[src/rtl/alu_exec_unit.sv]
// ---------------------------------------------------------------------------
// alu_exec_unit
//   Execute-stage ALU driven by the 4-bit alu_ctrl code {funct7[5], funct3}.
//   Non-shift operations (and shifts by zero) produce a registered result one
//   cycle after accept. Shifts by a non-zero amount run on an iterative
//   1-bit-per-cycle shifter, so no barrel shifter is built.
//
// Ports
//   clk        in   1    clock, rising edge
//   reset      in   1    synchronous, active-high reset
//   in_valid   in   1    request valid
//   in_ready   out  1    unit can accept a request (IDLE and not in reset)
//   alu_ctrl   in   4    {funct7[5], funct3}
//   op_a       in   RDW  operand A (rs1)
//   op_b       in   RDW  operand B (rs2/imm); shift amount is op_b[SHW-1:0]
//   out_valid  out  1    result/zero valid (DONE state)
//   out_ready  in   1    consumer accepts result
//   result     out  RDW  registered result
//   zero       out  1    result == 0
// ---------------------------------------------------------------------------
module alu_exec_unit #(
  parameter int REG_DATA_WIDTH = 32
) (
  input  logic                      clk,
  input  logic                      reset,
  input  logic                      in_valid,
  output logic                      in_ready,
  input  logic [3:0]                alu_ctrl,
  input  logic [REG_DATA_WIDTH-1:0] op_a,
  input  logic [REG_DATA_WIDTH-1:0] op_b,
  output logic                      out_valid,
  input  logic                      out_ready,
  output logic [REG_DATA_WIDTH-1:0] result,
  output logic                      zero
);

  localparam int RDW = REG_DATA_WIDTH;
  localparam int SHW = $clog2(RDW);
  localparam logic [SHW-1:0] CNT_ONE = SHW'(1);

  typedef enum logic [1:0] {
    S_IDLE  = 2'd0,
    S_SHIFT = 2'd1,
    S_DONE  = 2'd2
  } state_t;

  state_t           state_q, state_d;
  // result_q doubles as the shift accumulator while in SHIFT.
  logic [RDW-1:0]   result_q, result_d;
  logic [SHW-1:0]   cnt_q, cnt_d;
  logic             dir_right_q, dir_right_d;
  logic             arith_q, arith_d;

  logic             accept;
  logic [2:0]       funct3;
  logic             f7;
  logic [SHW-1:0]   shamt;
  logic             is_shift;
  logic             shift_start;
  logic [RDW-1:0]   alu_out;
  logic [RDW-1:0]   shift_step;

  // ---------------- decode ----------------
  assign funct3      = alu_ctrl[2:0];
  assign f7          = alu_ctrl[3];
  assign shamt       = op_b[SHW-1:0];
  assign is_shift    = (funct3 == 3'b001) || (funct3 == 3'b101);
  assign accept      = in_valid & in_ready;
  // Shift by zero takes the single-cycle path and returns op_a unchanged.
  assign shift_start = accept & is_shift & (shamt != '0);

  // ---------------- single-cycle ALU ----------------
  always_comb begin
    alu_out = '0;
    case (funct3)
      3'b000:  alu_out = f7 ? (op_a - op_b) : (op_a + op_b);
      3'b001,
      3'b101:  alu_out = op_a;
      3'b010:  alu_out = {{(RDW-1){1'b0}}, ($signed(op_a) < $signed(op_b))};
      3'b011:  alu_out = {{(RDW-1){1'b0}}, (op_a < op_b)};
      3'b100:  alu_out = op_a ^ op_b;
      3'b110:  alu_out = op_a | op_b;
      3'b111:  alu_out = op_a & op_b;
      default: alu_out = '0;
    endcase
  end

  // One bit of shift per cycle; SRA replicates the current sign bit.
  assign shift_step = dir_right_q
                    ? {(arith_q & result_q[RDW-1]), result_q[RDW-1:1]}
                    : {result_q[RDW-2:0], 1'b0};

  // ---------------- FSM: state register ----------------
  always_ff @(posedge clk) begin
    if (reset) begin
      state_q <= S_IDLE;
    end else begin
      state_q <= state_d;
    end
  end

  // ---------------- FSM: next state ----------------
  always_comb begin
    state_d = state_q;
    case (state_q)
      S_IDLE:  if (accept) state_d = shift_start ? S_SHIFT : S_DONE;
      S_SHIFT: if (cnt_q == CNT_ONE) state_d = S_DONE;
      S_DONE:  if (out_ready) state_d = S_IDLE;
      default: state_d = S_IDLE;
    endcase
  end

  // ---------------- FSM: outputs ----------------
  always_comb begin
    in_ready  = (state_q == S_IDLE) & ~reset;
    out_valid = (state_q == S_DONE);
  end

  // ---------------- datapath ----------------
  always_comb begin
    result_d    = result_q;
    cnt_d       = cnt_q;
    dir_right_d = dir_right_q;
    arith_d     = arith_q;
    if (accept) begin
      if (shift_start) begin
        result_d    = op_a;
        cnt_d       = shamt;
        dir_right_d = funct3[2];
        arith_d     = f7;
      end else begin
        result_d = alu_out;
        cnt_d    = '0;
      end
    end else if (state_q == S_SHIFT) begin
      result_d = shift_step;
      cnt_d    = cnt_q - CNT_ONE;
    end
  end

  always_ff @(posedge clk) begin
    if (reset) begin
      result_q    <= '0;
      cnt_q       <= '0;
      dir_right_q <= 1'b0;
      arith_q     <= 1'b0;
    end else begin
      result_q    <= result_d;
      cnt_q       <= cnt_d;
      dir_right_q <= dir_right_d;
      arith_q     <= arith_d;
    end
  end

  assign result = result_q;
  assign zero   = (result_q == '0);

endmodule

[config.mk]
export PLATFORM = asap7
export DESIGN_NAME = alu_exec_unit
export DESIGN_NICKNAME = d
export VERILOG_FILES = /design/src/rtl/alu_exec_unit.sv
export SDC_FILE = /design/constraint.sdc
export NUM_CORES = 1
export LEC_CHECK = 0
export ABC_AREA = 1
export BUFFER_PORTS_ARGS = -buffer_cell BUFx2_ASAP7_75t_R
export CORE_MARGIN = 2
export CORE_UTILIZATION = 40
export CORNER = WC
export CTS_BUF_LIST = BUFx8_ASAP7_75t_R
export DETAILED_ROUTE_END_ITERATION = 12
export PLACE_DENSITY_LB_ADDON = 0.3
export SYNTH_ARGS = -nofsm -noshare
export SYNTH_HDL_FRONTEND = slang
export SYNTH_SLANG_ARGS = --single-unit
[constraint.sdc]
# times in ps, capacitances in fF
create_clock -name clk -period 665 [get_ports clk]
set_input_delay 133 -clock clk [delete_from_list [all_inputs] [get_ports clk]]
set_output_delay 133 -clock clk [all_outputs]
set_load 1 [all_outputs]
==> results of run 1 <==
[per-layer routing]
metal | track usage [%] | vias to the layer above | share of wire [%]
M1 | - | 4681 | -
M5 | 1.78 | 0 | 2.8
M7 | 0 | - | 0
M3 | 17.6 | 785 | 46
M2 | 21.9 | 6484 | 39
M6 | 0 | 0 | 0
M4 | 2.89 | 69 | 13
[logic make-up after synthesis]
family                     after synthesis  synth area share [%]
adders and majority gates               24                  2.42
buffers and inverters                  318                  12.6
xor gates and xnor gates                28                  3.32
and+or+nand+nor                        463                  32.5
DFF                                     41                  8.78
AOI/OAI and AO/OA                      493                  40.3
[through the flow]
step	instances	instance area (sq um)	power, W	worst slack [ps]
after floorplan	1367	136	0.000254	94.4
after global placement	1576	144	0.000291	21.7
after detailed placement	1576	144	0.000293	18.3
after CTS	1584	146	0.000337	88.6
final	1584	146	0.000337	83.1
after global routing	1584	146	0.000350	53.9
[worst paths after layout]
| check | startpoint | endpoint | slack (ps) | cells after the start |
|---|---|---|---|---|
| max | op_b[0] | result[24]$_SDFFE_PP0P_ | 83 | 17 |
| min | cnt_q[3]$_SDFFE_PP0P_ | cnt_q[3]$_SDFFE_PP0P_ | 109 | 2 |
| max reg2reg | state_q[0]$_SDFFE_PP0P_ | cnt_q[4]$_SDFFE_PP0P_ | 195 | 8 |
| min reg2reg | cnt_q[3]$_SDFFE_PP0P_ | cnt_q[3]$_SDFFE_PP0P_ | 109 | 2 |
[flip-flops by register name, summed over array words and instances, names as in the netlist]
register	flops
result	32
cnt_q	5
dir_right_q	1
arith_q	1
state_q	2
[cell type report]
cell class / instances / area, sq um
clock buffers: 6 / 1.05
flip-flops and latches: 41 / 12.0
repair buffers: 128 / 9.49
well taps: 134 / 3.91
inverters: 265 / 12.1
clock inverters: 2 / 0.117
multi-input cells: 1008 / 107
fillers: 1869 / 187
[worst max-delay path, delay by kind of cell]
kind                     cells  cell delay, ps
AO/OA/AOI/OAI                7             187
adder cells (fa/ha/maj)      1              54
AND/OR/NAND/NOR              5             148
buffers and inverters        4             113
[placed cells by master (no fill, tap or decap), types with 3 or more instances in the layout]
master / synthesis / layout
NOR3x1: 3 / 3
BUFx8: 3 / 6
NAND2x2: 21 / 21
AO21x1: 113 / 113
DFFHQNx1: 41 / 40
NAND2x1: 130 / 130
AND3x1: 33 / 33
AO221x1: 26 / 26
OAI22x1: 7 / 7
AOI211x1: 5 / 5
OR3x1: 24 / 24
NOR2x1: 134 / 134
AOI221x1: 3 / 3
NOR2x2: 11 / 11
OA211x2: 10 / 10
AOI21x1: 121 / 121
OAI21x1: 119 / 119
OR2x2: 8 / 8
XOR2x2: 14 / 14
INVx3: 2 / 3
INVx1: 238 / 236
AND2x4: 4 / 4
BUFx3: 3 / 3
AND2x2: 67 / 67
NAND3x1: 15 / 15
MAJx2: 22 / 22
INVx2: 23 / 26
AO32x1: 20 / 20
AND4x1: 10 / 10
XNOR2x2: 12 / 12
BUFx2: 35 / 123
OA21x2: 62 / 62
[power groups by stage]
stage | combinational [W] | clock, W | sequential, W
finish | 0.000217 | 0.0000450 | 0.0000749
global route | 0.000228 | 0.0000468 | 0.0000754
CTS | 0.000216 | 0.0000455 | 0.0000749
detailed placement | 0.000216 | 0 | 0.0000768
global placement | 0.000215 | 0 | 0.0000768
floorplan | 0.000179 | 0 | 0.0000753
==> metrics.yaml, run 1 <==
outcome:
  status: "finished clean"
power:
  p_int_w: 0.000179
  clkPwrFrac_pct: 13.4
  p_seq_share_pct: 22.2
  combPwrFrac_pct: 64.4
  vdd_ir_drop_max_uv: 912
  p_switching_w: 0.000156
  p_leak_nw: 1560
  swShare_pct: 46.4
  cellPowerDensity_mw_per_mm2: 2310
timing:
  max_slew_margin_pct: 10.7
  fin_crit_sh_pct: 87.5
  holdWs_ps: 109
  report.final.slew_viol_count: 0
  tns_ps: 0
  hold_violations: 0
  fmaxAchievable_mhz: 1720
  setup_viol: 0
  grt_setup_unrepaired: "no"
  layout_min_cycle_time_ps: 582
  tightest_slew_ps: 286
  skew_ps: 4.02
critical_path:
  critPathRequiredTime_ps: 722
  critPathMaxFanout: 5
  slowest_stage: "FAx1"
  cpPeakStageDelay_ps: 54
  start_kind: "input pin"
  endpoint_kind: "flop"
  path_class: "input pin to flop"
  path_cells: "BUFx2 > NAND2x1 > INVx1 > FAx1 > NOR2x1 > OAI21x1 > INVx1 > NAND3x1 > AOI21x1 > AOI21x1 > OAI21x1 > INVx2 > NOR2x1 > NAND2x1 > AOI21x1 > OAI21x1 > AOI21x1"
  crit_top_cell: "AOI21x1"
  cp.arrival_ps: 639
cts:
  clock-root-buffer: "BUFx8"
  cts_max_level: 2
  ctsHoldBuffers: 0
  clock_sinks: 41
  cts_setup_buffers: 0
  clockBufferDepth: 2
  clk_latency_ps: 69
  numCtsBuffers: 5
  postCtsResizedCells: 0
  clk_transition_reported_paths_ps: 26
  tritoncts: "done"
routing:
  dr_wl_m4_um: 495
  wirelength_mm: 3.92
  drt_iter0_markers: 165
  wl_m3_mm: 1.79
  drtPass1Iterations: 4
  drtAntennaViolNets: 0
  wl_m2_mm: 1.53
  wl_per_cell_um: 2.48
  vias: 12000
  drc: 0
  via_per_inst: 7.59
grt:
  grt_max_degree: 40
  grt-ovfl-total: 0
  grt_usage_pct: 9.12
  grt_pass1_vias: 10500
  grt_pass1_wl_mm: 5.87
cells_and_area:
  drive_gt1_share_pct: 27.7
  nets: 1523
  antennaDiodeCount: 0
  utilization_pct: 43.8
  syn_to_final_growth_pct: 7.00
placed_design:
  port_buffers: 106
  place_hpwl_mm: 3.29
  gp_congestion: 0.615
logic_synthesis:
  synth.avg_cell_area_sq_um: 0.0996
  synth_flop_cell: "DFFHQNx1"
  synth_top_area_share_pct: 10.4
  postSynthCellCount: 1367
  synth_nets: 1441
  synth_area_leaders: "AOI21x1 10%, OAI21x1 10%, DFFHQNx1 8.8%, NOR2x1 8.6%, NAND2x1 8.4%"
  synth.most_common_cell: "INVx1"
  synthArstFlopShare_pct: 0
  yosysSeqAreaShare_pct: 8.78
  yosys.area.top_type: "AOI21x1"
  ys_ff_latch: 41
  synthTopCellsByCount: "238 x INVx1, 134 x NOR2x1, 130 x NAND2x1, 121 x AOI21x1, 119 x OAI21x1"
  yosys_warnings: 1
  synth_area_sq_um: 136
  yosys.cell_types.count: 47
die:
  die_h_um: 22.4
  die-area_sq_um: 504
  die_w_um: 22.4
  start_util_pct: 41.0
  coreArea_sq_um: 332
  core.rowCount: 67
  io_pins: 107
min_path:
  worstHoldPathType: "flop to flop"
run:
  maxCapViolCount: 0
(Power assumes the default switching activity.)
==> run 2, diff against run 1 <==
--- a/config.mk
+++ b/config.mk
@@ -12,7 +12,9 @@
 export CORNER = WC
 export CTS_BUF_LIST = BUFx8_ASAP7_75t_R
 export DETAILED_ROUTE_END_ITERATION = 12
+export MAX_ROUTING_LAYER = M5
 export PLACE_DENSITY_LB_ADDON = 0.3
+export SLEW_MARGIN = 5
 export SYNTH_ARGS = -nofsm -noshare
 export SYNTH_HDL_FRONTEND = slang
 export SYNTH_SLANG_ARGS = --single-unit
==> run 2 against run 1 <==
- routed wire length grew 0.28%
- sequential cell count is the same
- clock skew shrank 0.24 ps
- combinational power is essentially flat
- setup slack gained 1.7 ps
- worst hold slack lost 1.4 ps
- sequential power is essentially flat
- total power shrank 1.3%
- critical path depth is the same
- clock power shrank 10%
- largest power group unchanged
==> metrics.yaml, run 2 (same netlist as run 1, synthesis figures left out) <==
timing:
  tightest_slew_ps: 280
  tns_ps: 0
  fmaxAchievable_mhz: 1720
  report.final.slew_viol_count: 0
  skew_ps: 3.78
  holdWs_ps: 107
  max_slew_margin_pct: 12.5
  hold_violations: 0
  setup_viol: 0
  grt_setup_unrepaired: "no"
  layout_min_cycle_time_ps: 580
  fin_crit_sh_pct: 87.3
critical_path:
  cpPeakStageDelay_ps: 54
  r2r-end: "cnt_q[4]$_SDFFE_PP0P_"
  cp-startpoint: "op_b[0]"
  cp.arrival_ps: 636
  critPathRequiredTime_ps: 721
  crit_top_cell: "AOI21x1"
  slowest_stage: "FAx1"
  critPathMaxFanout: 5
  r2r_setup_slack_ps: 194
  r2r-start: "state_q[0]$_SDFFE_PP0P_"
  path_cells: "BUFx2 > NAND2x1 > INVx1 > FAx1 > NOR2x1 > OAI21x1 > INVx1 > NAND3x1 > AOI21x1 > AOI21x1 > OAI21x1 > INVx2 > NOR2x1 > NAND2x1 > AOI21x1 > OAI21x1 > AOI21x1"
  path_class: "input pin to flop"
  endpoint_kind: "flop"
  r2r_cells: 8
  crit_end: "result[24]$_SDFFE_PP0P_"
  start_kind: "input pin"
placed_design:
  gp_congestion: 0.691
  port_buffers: 106
  place_hpwl_mm: 3.30
die:
  start_util_pct: 41.0
  coreArea_sq_um: 332
  core.rowCount: 67
  die_w_um: 22.4
  io_pins: 107
  die_h_um: 22.4
  die-area_sq_um: 504
power:
  fin_total_pwr_w: 0.000332
  p_leak_nw: 1560
  cellPowerDensity_mw_per_mm2: 2290
  vdd_ir_drop_max_uv: 944
cts:
  clockBufferDepth: 2
  tritoncts: "done"
  cts_max_level: 2
  cts_setup_buffers: 0
  clock_sinks: 41
  clock-root-buffer: "BUFx8"
  postCtsResizedCells: 0
  clk_transition_reported_paths_ps: 24
  clk_latency_ps: 69
  numCtsBuffers: 5
  ctsHoldBuffers: 0
routing:
  drtPass1Iterations: 4
  wl_m2_mm: 1.54
  dr_wl_m4_um: 476
  drc: 0
  drt_iter0_markers: 193
  wl_per_cell_um: 2.48
  wirelength_mm: 3.93
  drtAntennaViolNets: 0
  via_per_inst: 7.58
  wl_m3_mm: 1.78
  vias: 12000
grt:
  grt-ovfl-total: 0
  grt_pass1_wl_mm: 5.87
  grt_pass1_vias: 10600
  grt_usage_pct: 11.9
  grt_max_degree: 40
cells_and_area:
  nets: 1523
  largest_reg_flops: 32
  multiInputGateArea_sq_um: 107
  mostFrequentLayoutCells: "237 x INVx1, 134 x NOR2x1, 130 x NAND2x1"
  antennaDiodeCount: 0
  syn_to_final_growth_pct: 6.89
  seq_area_sq_um: 12.0
  fillerInstances: 1899
  drive_gt1_share_pct: 27.6
  mostFrequentLayoutCell: "INVx1"
outcome:
  status: "finished clean"
run:
  maxCapViolCount: 0
min_path:
  worstHoldPathType: "flop to flop"
## run 2: changes by cell type in the layout (fill, tap and decap cells not counted)
cell,delta
INVx3,-1
BUFx8,-1
INVx1,+1
INVx2,+1
## run 2: worst min path at each step
stage / from / to / slack, ps / cells after the start
global placement: cnt_q[3]$_SDFFE_PP0P_ / cnt_q[3]$_SDFFE_PP0P_ / 107 / 2
detailed placement: cnt_q[3]$_SDFFE_PP0P_ / cnt_q[3]$_SDFFE_PP0P_ / 106 / 2
CTS: cnt_q[3]$_SDFFE_PP0P_ / cnt_q[3]$_SDFFE_PP0P_ / 107 / 2
floorplan: cnt_q[3]$_SDFFE_PP0P_ / cnt_q[3]$_SDFFE_PP0P_ / 103 / 2
global route: cnt_q[3]$_SDFFE_PP0P_ / cnt_q[3]$_SDFFE_PP0P_ / 110 / 2
finish: cnt_q[3]$_SDFFE_PP0P_ / cnt_q[3]$_SDFFE_PP0P_ / 107 / 2
## run 2: worst max-delay path: cells and delay by family
family,cells,cell delay [ps]
compound gates,7,188
fa+ha+maj,1,54
buf+inv,4,113
simple gates,5,146
## run 2: final cells by class
class / instances / share of cell area (%)
Multi-Input combinational cell: 1008 / 73.5
Inverter: 265 / 8.33
Sequential cell: 41 / 8.24
Timing Repair Buffer: 128 / 6.52
Tap cell: 134 / 2.69
Clock buffer: 5 / 0.601
Clock inverter: 3 / 0.100
## run 2: per-stage QoR
stage	utilization (%)	instance area [sq um]	cells	setup WS, ps
2_1_floorplan	-	136	1367	94.4
3_3_place_gp	43.5	144	1576	21.5
3_5_place_dp	43.5	144	1576	17.5
6_report	43.8	145	1584	84.8
4_1_cts	43.8	145	1584	89.7
5_1_grt	43.8	145	1584	60.5
## run 2: metal layers
| layer | vias to the layer above | track usage (%) | share of wire (%) |
|---|---|---|---|
| M7 | - | - | 0 |
| M1 | 4681 | - | - |
| M4 | 81 | 2.74 | 12 |
| M2 | 6485 | 21.8 | 39 |
| M3 | 766 | 17.7 | 45 |
| M5 | 0 | 2.04 | 3.3 |
| M6 | 0 | - | 0 |
## run 2: power by group
part / internal [W] / switching, W
logic: 0.0000868 / 0.000129
registers: 0.0000675 / 0.00000727
clock network: 0.0000208 / 0.0000197
total: 0.000175 / 0.000156
==> run 3, diff against run 2 <==
--- a/config.mk
+++ b/config.mk
@@ -7,11 +7,14 @@
 export LEC_CHECK = 0
 export ABC_AREA = 1
 export BUFFER_PORTS_ARGS = -buffer_cell BUFx2_ASAP7_75t_R
+export CELL_PAD_IN_SITES_DETAIL_PLACEMENT = 1
+export CELL_PAD_IN_SITES_GLOBAL_PLACEMENT = 2
 export CORE_MARGIN = 2
-export CORE_UTILIZATION = 40
+export CORE_UTILIZATION = 37
 export CORNER = WC
 export CTS_BUF_LIST = BUFx8_ASAP7_75t_R
 export DETAILED_ROUTE_END_ITERATION = 12
+export HOLD_SLACK_MARGIN = 8.0
 export MAX_ROUTING_LAYER = M5
 export PLACE_DENSITY_LB_ADDON = 0.3
 export SLEW_MARGIN = 5
==> run 3 against run 2 <==
- die area is 6.6% higher
- worst hold slack better by 1.2 ps
- sequential power is 0.7% higher
- clock power is 1% higher
- combinational power is 2% higher
- final area is 0.72% higher
- routed wire length is 14% higher
- critical path type unchanged
- largest cell class unchanged
==> metrics.yaml, run 3 (same netlist as run 1, synthesis figures left out) <==
cts:
  clk_transition_reported_paths_ps: 26
  cts_setup_buffers: 0
  cts_max_level: 2
  postCtsResizedCells: 0
  ctsHoldBuffers: 0
  clockBufferDepth: 2
  clock_sinks: 41
  numCtsBuffers: 5
  clk_latency_ps: 70
  tritoncts: "done"
  clock-root-buffer: "BUFx8"
power:
  combPwrFrac_pct: 65.5
  vdd_ir_drop_max_uv: 1010
  p_switching_w: 0.000160
  clkPwrFrac_pct: 12.2
  cellPowerDensity_mw_per_mm2: 2310
  swShare_pct: 47.4
  p_leak_nw: 1580
  p_int_w: 0.000176
  p_seq_share_pct: 22.3
timing:
  fin_ws_ps: 86.6
  tns_ps: 0
  hold_violations: 0
  report.final.slew_viol_count: 0
  setup_viol: 0
  max_slew_margin_pct: 31.3
  skew_ps: 4.41
  fin_crit_sh_pct: 87.0
  tightest_slew_ps: 220
  grt_setup_unrepaired: "no"
  layout_min_cycle_time_ps: 578
  fmaxAchievable_mhz: 1730
die:
  coreArea_sq_um: 361
  die_h_um: 23.2
  core.rowCount: 70
  die_w_um: 23.2
  die-area_sq_um: 537
  io_pins: 107
  start_util_pct: 37.7
routing:
  wl_per_cell_um: 2.80
  wl_m3_mm: 2.06
  via_per_inst: 7.63
  dr_wl_m4_um: 357
  drc: 0
  drtAntennaViolNets: 0
  wirelength_mm: 4.48
  drt_iter0_markers: 229
  top_layer: "M5"
  drtPass1Iterations: 4
  wl_m2_mm: 1.95
  vias: 12200
cells_and_area:
  antennaDiodeCount: 0
  drive_gt1_share_pct: 28.1
  mostFrequentLayoutCells: "236 x INVx1, 134 x NOR2x1, 130 x NAND2x1"
  syn_to_final_growth_pct: 7.66
  largest_reg_flops: 32
  nets: 1532
  mostFrequentLayoutCell: "INVx1"
grt:
  grt_pass1_vias: 11200
  grt_usage_pct: 12.7
  grt_max_degree: 43
  grt-ovfl-total: 0
  grt_pass1_wl_mm: 6.52
critical_path:
  cp.arrival_ps: 625
  slowest_stage: "FAx1"
  crit_top_cell: "AOI21x1"
  path_class: "input pin to flop"
  path_cells: "BUFx2 > NAND2x1 > INVx1 > FAx1 > NOR2x1 > OAI21x1 > INVx1 > NAND3x1 > AOI21x1 > AOI21x1 > XOR2x1 > NAND2x1 > AOI21x1 > OAI22x1 > AOI21x1"
  critPathRequiredTime_ps: 712
  endpoint_kind: "flop"
  critPathMaxFanout: 3
  start_kind: "input pin"
  cpPeakStageDelay_ps: 57
placed_design:
  preCtsSetupSlack_ps: 17.8
  port_buffers: 106
  gp_congestion: 0.700
  place_hpwl_mm: 3.79
min_path:
  worstHoldPathType: "flop to flop"
outcome:
  status: "finished clean"
run:
  maxCapViolCount: 0
## run 3: final timing paths
check                            endpoint  depth (start not counted)  slack (ps)                     from
hold reg to reg     cnt_q[3]$_SDFFE_PP0P_                          2         109    cnt_q[3]$_SDFFE_PP0P_
setup reg to reg    cnt_q[4]$_SDFFE_PP0P_                          8         189  state_q[0]$_SDFFE_PP0P_
setup / recovery  result[20]$_SDFFE_PP0P_                         15          87                  op_b[0]
hold / removal      cnt_q[3]$_SDFFE_PP0P_                          2         109    cnt_q[3]$_SDFFE_PP0P_
## run 3: per-stage QoR
stage               hold WS, ps  util, %  area (sq um)  total power (W)  instances
floorplan                   103        -           136         0.000254       1367
global placement            106     40.3           145         0.000297       1591
detailed placement          108     40.3           145         0.000298       1591
CTS                         108     40.6           147         0.000338       1599
global route                112     40.6           147         0.000351       1599
finish                      109     40.6           147         0.000338       1599
## run 3: power by group through the flow
stage          combinational [W]  clock (W)  sequential, W
2_1_floorplan           0.000179          0      0.0000753
3_3_place_gp            0.000219          0      0.0000773
3_5_place_dp            0.000220          0      0.0000774
4_1_cts                 0.000221  0.0000413      0.0000754
5_1_grt                 0.000232  0.0000432      0.0000760
6_report                0.000221  0.0000411      0.0000754
## run 3: metal layers
| layer | GRT usage, % | vias to the layer above |
|---|---|---|
| M6 | - | 0 |
| M3 | 19.0 | 595 |
| M5 | 1.74 | 0 |
| M4 | 1.70 | 78 |
| M7 | - | - |
| M1 | - | 4699 |
| M2 | 24.7 | 6835 |
## run 3: critical path: cells and delay by family
family	cells	cell delay, ps
xor+xnor	1	46
simple gates	4	127
buf+inv	3	92
compound gates	6	168
fa+ha+maj	1	57
## run 3: area by class of cell
cell class	count	area, sq um
fill	2637	215
multi-input combinational	1008	107
inverter	265	12.1
sequential	41	12.0
timing repair buffer	137	10.4
tap	140	4.08
clock buffer	5	0.875
clock inverter	3	0.160
